**src/rtl/ser2par_pkg.sv**
```systemverilog
// Shared definitions for the serial link: FSM state encoding and default frame width.
// The transmitter reuses SER2PAR_DATA_W so both ends agree on framing.
package ser2par_pkg;

    localparam int unsigned SER2PAR_DATA_W = 8;

    localparam int unsigned STATE_W = 2;

    localparam logic [STATE_W-1:0] IDLE   = 2'd0;
    localparam logic [STATE_W-1:0] SHIFT  = 2'd1;
    localparam logic [STATE_W-1:0] PARITY = 2'd2;
    localparam logic [STATE_W-1:0] LOAD   = 2'd3;

endpackage

```
**src/rtl/ser2par.sv**
```systemverilog
// Serial-to-parallel receiver for the LSB-first link; sync marks bit 0 of each frame.
// Define SER2PAR_PARITY_EN to expect one even-parity bit after the data bits.
module ser2par
    import ser2par_pkg::*;
#(
    parameter int unsigned DATA_W = SER2PAR_DATA_W
) (
    input  logic              clk,
    input  logic              rst,
    input  logic              sin,
    input  logic              sync,
    output logic [DATA_W-1:0] dout,
    output logic              valid,
    output logic              busy,
    output logic              err
);

    localparam int unsigned IDX_W = $clog2(DATA_W);
    localparam int unsigned CNT_W = IDX_W + 1;
    localparam logic [CNT_W-1:0] LAST_CNT = CNT_W'(DATA_W - 1);

    logic [STATE_W-1:0] state;
    logic [STATE_W-1:0] state_next;
    logic [CNT_W-1:0]   cnt;
    logic [DATA_W-1:0]  shreg;
    logic [DATA_W-1:0]  merged_c;
    logic [DATA_W-1:0]  load_word_c;
    logic               start_c;
    logic               shift_c;
    logic               load_c;
    logic               last_c;

    // Shift register with the current serial bit placed at position cnt
    always_comb begin
        merged_c = shreg;
        merged_c[cnt[IDX_W-1:0]] = sin;
    end

`ifdef SER2PAR_PARITY_EN
    assign load_word_c = shreg;
`else
    assign load_word_c = merged_c;
`endif

    // State register
    always_ff @(posedge clk or posedge rst) begin
        if (rst) begin
            state <= IDLE;
        end else begin
            state <= state_next;
        end
    end

    // Next state; sync in any state abandons the current frame and restarts
    always_comb begin
        state_next = state;
        start_c    = 1'b0;
        shift_c    = 1'b0;
        load_c     = 1'b0;
        last_c     = (cnt == LAST_CNT);
        if (sync) begin
            start_c    = 1'b1;
            state_next = SHIFT;
        end else begin
            case (state)
                IDLE: begin
                    state_next = IDLE;
                end
                SHIFT: begin
                    shift_c = 1'b1;
                    if (last_c) begin
`ifdef SER2PAR_PARITY_EN
                        state_next = PARITY;
`else
                        state_next = LOAD;
                        load_c     = 1'b1;
`endif
                    end
                end
`ifdef SER2PAR_PARITY_EN
                PARITY: begin
                    state_next = LOAD;
                    load_c     = 1'b1;
                end
`endif
                LOAD: begin
                    state_next = IDLE;
                end
                default: begin
                    state_next = IDLE;
                end
            endcase
        end
    end

    // Bit counter, shift register and registered outputs
    always_ff @(posedge clk or posedge rst) begin
        if (rst) begin
            cnt   <= '0;
            shreg <= '0;
            dout  <= '0;
            valid <= 1'b0;
            busy  <= 1'b0;
        end else begin
            if (start_c) begin
                shreg <= {{(DATA_W-1){1'b0}}, sin};
                cnt   <= CNT_W'(1);
            end else if (shift_c) begin
                shreg <= merged_c;
                cnt   <= cnt + CNT_W'(1);
            end
            if (load_c) begin
                dout <= load_word_c;
            end
            valid <= (state_next == LOAD);
            busy  <= (state_next == SHIFT) || (state_next == PARITY);
        end
    end

`ifdef SER2PAR_PARITY_EN
    // Even parity: XOR over data and parity bit is 1 on a mismatch
    always_ff @(posedge clk or posedge rst) begin
        if (rst) begin
            err <= 1'b0;
        end else if (load_c) begin
            err <= (^shreg) ^ sin;
        end
    end
`else
    assign err = 1'b0;
`endif

endmodule
```
**config.mk**
```make
export PLATFORM = asap7
export DESIGN_NAME = ser2par
export DESIGN_NICKNAME = d
export VERILOG_FILES = /design/src/rtl/ser2par_pkg.sv /design/src/rtl/ser2par.sv
export SDC_FILE = /design/constraint.sdc
export NUM_CORES = 1
export LEC_CHECK = 0
export BUFFER_PORTS_ARGS = -buffer_cell BUFx4_ASAP7_75t_R
export CORE_MARGIN = 2
export CORE_UTILIZATION = 52
export CORNER = TC
export DETAILED_ROUTE_END_ITERATION = 8
export HOLD_SLACK_MARGIN = 6.0
export PLACE_DENSITY_LB_ADDON = 0.2
export RECOVER_POWER = 25
export SETUP_SLACK_MARGIN = 5.0
export SLEW_MARGIN = 20
export SYNTH_ARGS = -nofsm -noshare
export SYNTH_HDL_FRONTEND = slang
export SYNTH_SLANG_ARGS = --single-unit
```
**constraint.sdc**
```tcl
# times in ps, capacitances in fF
create_clock -name clk -period 334 [get_ports clk]
set_clock_uncertainty 15 [all_clocks]
set_input_delay 16.7 -clock clk [delete_from_list [all_inputs] [get_ports clk]]
set_output_delay 16.7 -clock clk [all_outputs]
set_load 2 [all_outputs]
```
==> metrics, run 1 <==
status=completed; clock transition at the registers of the reported paths=36 ps; Final Slew Violations=0; dominant synthesized flop cell=DFFASRHQNx1; total number of vias=1177; Ant. Diodes=0; crit path max fanout=11; Tot GR Track Use=4.062%; Total Power=241.1 µW; Starting Density=55.72%; Reg-to-Reg Start=state[1]; Yosys Warn Count=1; Startpoint Class=flip-flop; Num CTS Buffers=3; most frequent cell after synthesis=DFFASRHQNx1; Die Area=94.09 µm²; Worst-Skew Late Latency=48 ps; CP Capture Type=flip-flop; core area=30.33 µm²; postcts setup bufs=0; synthesized area=16.90 µm²; largest net degree at the start of global routing=23; Post-Syn Area per Cell=0.1397 µm²; #FFs+latches synth=22; Final min period=285.7 ps; starting DRC count in detailed routing=55; reg2reg setup slack=48 ps; Ports=15; setup TNS=0 ps; multi-input logic area=6.911 µm²; WHS Path Cells=4; Antenna Violating Nets Remaining=0; final hold violation count=0; share of the synthesized area in the top cell type=49.35%; GP Congestion=0.4728; DP HPWL=228.4 µm; clock sink count=22; CTS tree=built; Bufs on Longest Clock Path=2; VDD IR max=0.007496 V; drt wl/cell=1.552 µm; synth top area cells=DFFASRHQNx1 (49%), AO21x1 (7.2%), INVx1 (5.2%); commonest cells in the netlist=DFFASRHQNx1 (22), INVx1 (20), AO21x1 (14), NAND2x1 (8), OR3x1 (8); fin nets=168; fmax=3500 MHz; Worst Hold Path EP=shreg[0]; Final setup viols=0; pwr dens=11500 nW/µm²; Worst Tran Pin Value=180.7 ps; aggregate global routing overflow=0; Post-synth ARST share=100.0%; R2R Path End=dout[4]; Syn Inst Count=121; first-pass GRT wire length=512 µm; Leakage=0.01436 µW; share of cells above drive strength 1=26.99%; Site Rows=20; clk root buf=BUFx2; H-Tree Depth=1; Worst Setup Path Type=reg -> reg; Remaining DRCs=0; P&R area growth vs syn=24.07%; RSZ-0062 raised after global routing=false; DR pass1 iterations=2; vias in the first global route=1106; # fillers=162; Seq. cell area=8.340 µm²; R2R cell count=4; distinct cell type count of the synthesized netlist=25; CP arrival=301 ps; max cap viols=0; DP Cell Count=192; port bufs=13; worst hold path type=in -> reg; final worst-path cycle share=85.54%; sequential element share of the synthesized area=49.35%; Synth area leader=DFFASRHQNx1; Finished Layout Cells=203; Die Y=9.700 µm; min-delay src=sin; die width=9.700 µm; max_slew headroom=43.54%; Vias/cell=5.798; wirelength, routed=315 µm; Data required, critical path=349 ps
==> critical path, cell delays in order, from the launching register on <==
cell and delay, ps:
DFFASRHQNx1 84, INVx2 21, OR5x1 93, AND2x4 41
AOI21x1 12
==> layout by cell type, fill, tap and decap left out, types with 2 or more instances in the layout <==
cell type | synthesis | layout
AND2x2 | 4 | 4
AND2x4 | 3 | 3
AND4x1 | 5 | 5
AO21x1 | 14 | 14
AOI21x1 | 4 | 4
BUFx2 | 5 | 10
BUFx3 | 0 | 3
BUFx4 | 0 | 13
DFFASRHQNx1 | 22 | 22
INVx1 | 20 | 20
NAND2x1 | 8 | 8
NOR2x1 | 4 | 4
OA21x2 | 5 | 5
OAI21x1 | 3 | 3
OAI22x1 | 3 | 3
OR2x2 | 2 | 2
OR3x1 | 8 | 8
OR5x1 | 2 | 2
TIEHIx1 | 1 | 22
==> metrics by stage <==
| stage | utilization, % | setup WS, ps | hold WS, ps | cell area (µm²) |
|---|---|---|---|---|
| final | 69.13 | 48.30 | 17.24 | 20.97 |
| after global routing | 69.13 | 39.79 | 15.14 | 20.97 |
| after CTS | 69.13 | 49.58 | 14.99 | 20.97 |
| after detailed placement | 66.15 | 53.08 | 25.38 | 20.06 |
| after global placement | 66.15 | 58.36 | 25.69 | 20.06 |
| after floorplan | - | 87.57 | -3.686 | 17.82 |
==> final cells by class <==
type | instances | area share (%)
repair buffers | 23 | 10.01
inverters | 22 | 5.007
multi-input cells | 69 | 32.96
clock buffers | 4 | 1.878
flip-flops and latches | 22 | 39.78
well taps | 40 | 5.563
tie cells | 23 | 4.798
==> worst max-delay path by stage <==
| stage | to | slack (ps) | startpoint |
|---|---|---|---|
| 6_report | dout[4] | 48 | state[1] |
| 5_1_grt | dout[4] | 40 | state[1] |
| 4_1_cts | dout[5] | 50 | state[1] |
| 3_5_place_dp | dout[6] | 53 | state[1] |
| 3_3_place_gp | dout[5] | 58 | state[1] |
| 2_1_floorplan | dout[4] | 88 | cnt[0] |
==> registers in the layout, summed over array words and instances (netlist names) <==
name,flops
busy,1
cnt,4
dout,8
shreg,7
state,2
==> cells by family after synthesis <==
kind of cell	share of synthesized area [%]
compound gates	18.38
simple gates	22.52
other cells	0.5177
buf+inv	9.232
flops	49.35
==> power breakdown <==
part | switching [µW] | internal, µW
combinational | 45.1 | 54.6
clock | 22.9 | 19.3
sequential | 11.5 | 87.8
total | 79.4 | 162
==> routing by layer <==
layer	wire length (µm)	vias up	GRT usage, %
M1	-	455	-
M2	112	651	8.290
M3	169	59	8.690
M4	23	12	1.207
M5	10	0	1.432
M6	0	0	0
M7	0	-	0
==> timing repair <==
item | CTS | global route
setup endpoints to repair | 0 | 0
hold buffers | 7 | 0
hold endpoints to repair | 30 | 0
resized for setup | 0 | 0
Power figures use the tool's default switching activity.
==> inputs of run 2 (changes only) <==
BUFFER_PORTS_ARGS = -buffer_cell BUFx2_ASAP7_75t_R   (was -buffer_cell BUFx4_ASAP7_75t_R)
==> run 2 against run 1 <==
Cell area shrank 2.6%. Core utilization shrank 1.8 points. Non-clock buffer count is the same. Highest routed layer unchanged. Largest power group is now registers. Register-to-register slack lost 2 ps. Critical endpoint is now dout[0].
==> metrics, run 2 (synthesis results as in run 1) <==
status=completed; worst-path cell chain=INVx2, OR5x1, INVx6, OA21x2; drt wl/cell=1.540 µm; pwr dens=10790 nW/µm²; leading cell type in the layout, fill and taps excluded=BUFx2; Startpoint Class=flip-flop; Site Rows=20; CP arrival=303 ps; total number of vias=1177; multi-input logic area=6.911 µm²; Ant. Diodes=0; fin nets=168; Total Power=220.3 µW; Die Y=9.700 µm; CTS tree=built; Final Slew Violations=0; first-pass GRT wire length=524 µm; die width=9.700 µm; Num CTS Buffers=3; Ports=15; H-Tree Depth=1; vias in the first global route=1167; Tot GR Track Use=4.115%; final core occ=67.31%; VDD IR max=0.005719 V; aggregate global routing overflow=0; CP Capture Type=flip-flop; largest net degree at the start of global routing=23; P&R area growth vs syn=20.80%; Post-CTS Resized=0; clock transition at the registers of the reported paths=34 ps; Final setup viols=0; Finished Layout Cells=202; Starting Density=55.72%; Remaining DRCs=0; commonest non-fill, non-tap cells in the layout=BUFx2 (23), DFFASRHQNx1 (22), TIEHIx1 (22); GP Congestion=0.4713; clock sink count=22; worst path bufs/invs=2; final hold violation count=0; Seq. cell area=8.340 µm²; register with the most flip-flops=dout; R2R Path End=dout[0]; DP HPWL=234.5 µm; port bufs=13; Die Area=94.09 µm²; Worst Setup Path Type=reg -> reg; share of cells above drive strength 1=26.54%; starting DRC count in detailed routing=54; Reg-to-Reg Start=state[1]; RSZ-0062 raised after global routing=false; Worst path max stage delay=93 ps; Data required, critical path=350 ps; biggest regs=dout x8, shreg x7, cnt x4; max FFs per register=8; Vias/cell=5.827; fmax=3478 MHz; final worst-path cycle share=86.09%; Final min period=287.6 ps; setup TNS=0 ps; wirelength, routed=311 µm; DR pass1 iterations=2; Largest delay share family, worst path=simple AND/OR/NAND/NOR gates; clk root buf=BUFx2; Bufs on Longest Clock Path=2; slowest stage cell on the critical path=OR5x1; Worst Setup SP=state[1]; DP Cell Count=192; # fillers=162; core area=30.33 µm²; Worst-Skew Late Latency=46 ps; max cap viols=0; Worst Tran Pin Value=181.8 ps; R2R cell count=4; Leakage=0.01333 µW; reg2reg setup slack=46 ps; Antenna Violating Nets Remaining=0; max_slew headroom=43.18%; crit path max fanout=11; worst hold path type=in -> async
-- run 2: changes by cell type in the layout (fill, tap and decap cells not counted), sizes merged --
cell / change
BUF: -1
-- run 2: cell type report --
| type | count | share of cell area (%) |
|---|---|---|
| sequential | 22 | 40.86 |
| multi-input combinational | 69 | 33.86 |
| timing repair buffer | 23 | 8.429 |
| tap | 40 | 5.714 |
| inverter | 22 | 5.143 |
| tie | 23 | 4.929 |
| clock buffer | 3 | 1.071 |
-- run 2: repair_timing --
item,in CTS,in global routing
setup buffers,0,0
hold endpoints to repair,32,0
hold buffers,7,0
-- run 2: how the worst max path moves through the flow --
stage,cells past startpoint,slack [ps],endpoint
final,4,46,dout[0]
after global routing,4,42,dout[0]
after CTS,4,49,dout[0]
after detailed placement,4,52,dout[5]
after global placement,4,59,dout[5]
after floorplan,5,88,dout[4]
-- run 2: metal layers --
layer	global-route usage, %	vias up	wire, µm
M1	-	454	-
M2	8.197	637	105
M3	9.225	73	169
M4	1.290	13	28
M5	1.053	0	7
M6	0	0	0
M7	0	-	0
-- run 2: tightest hold or removal path, stage by stage --
cell	delay, ps
BUFx2	15
BUFx2	17
INVx1	68
-- run 2: per-stage QoR --
step / hold WS, ps / worst slack [ps] / instance area, µm²
after floorplan: -3.686 / 87.57 / 17.82
after global placement: 23.52 / 58.85 / 19.68
after detailed placement: 24.11 / 51.56 / 19.68
after CTS: 11.88 / 48.72 / 20.41
after global routing: 12.52 / 41.71 / 20.41
final: 10.48 / 46.45 / 20.41
-- run 2: where the power goes --
part / internal (µW) / switching [µW] / leakage [µW] / total (µW)
sequential: 87.9 / 11.4 / 0.00372 / 99.3
combinational: 45.5 / 44.8 / 0.00941 / 90.3
clock: 9.42 / 21.3 / 0.000205 / 30.7
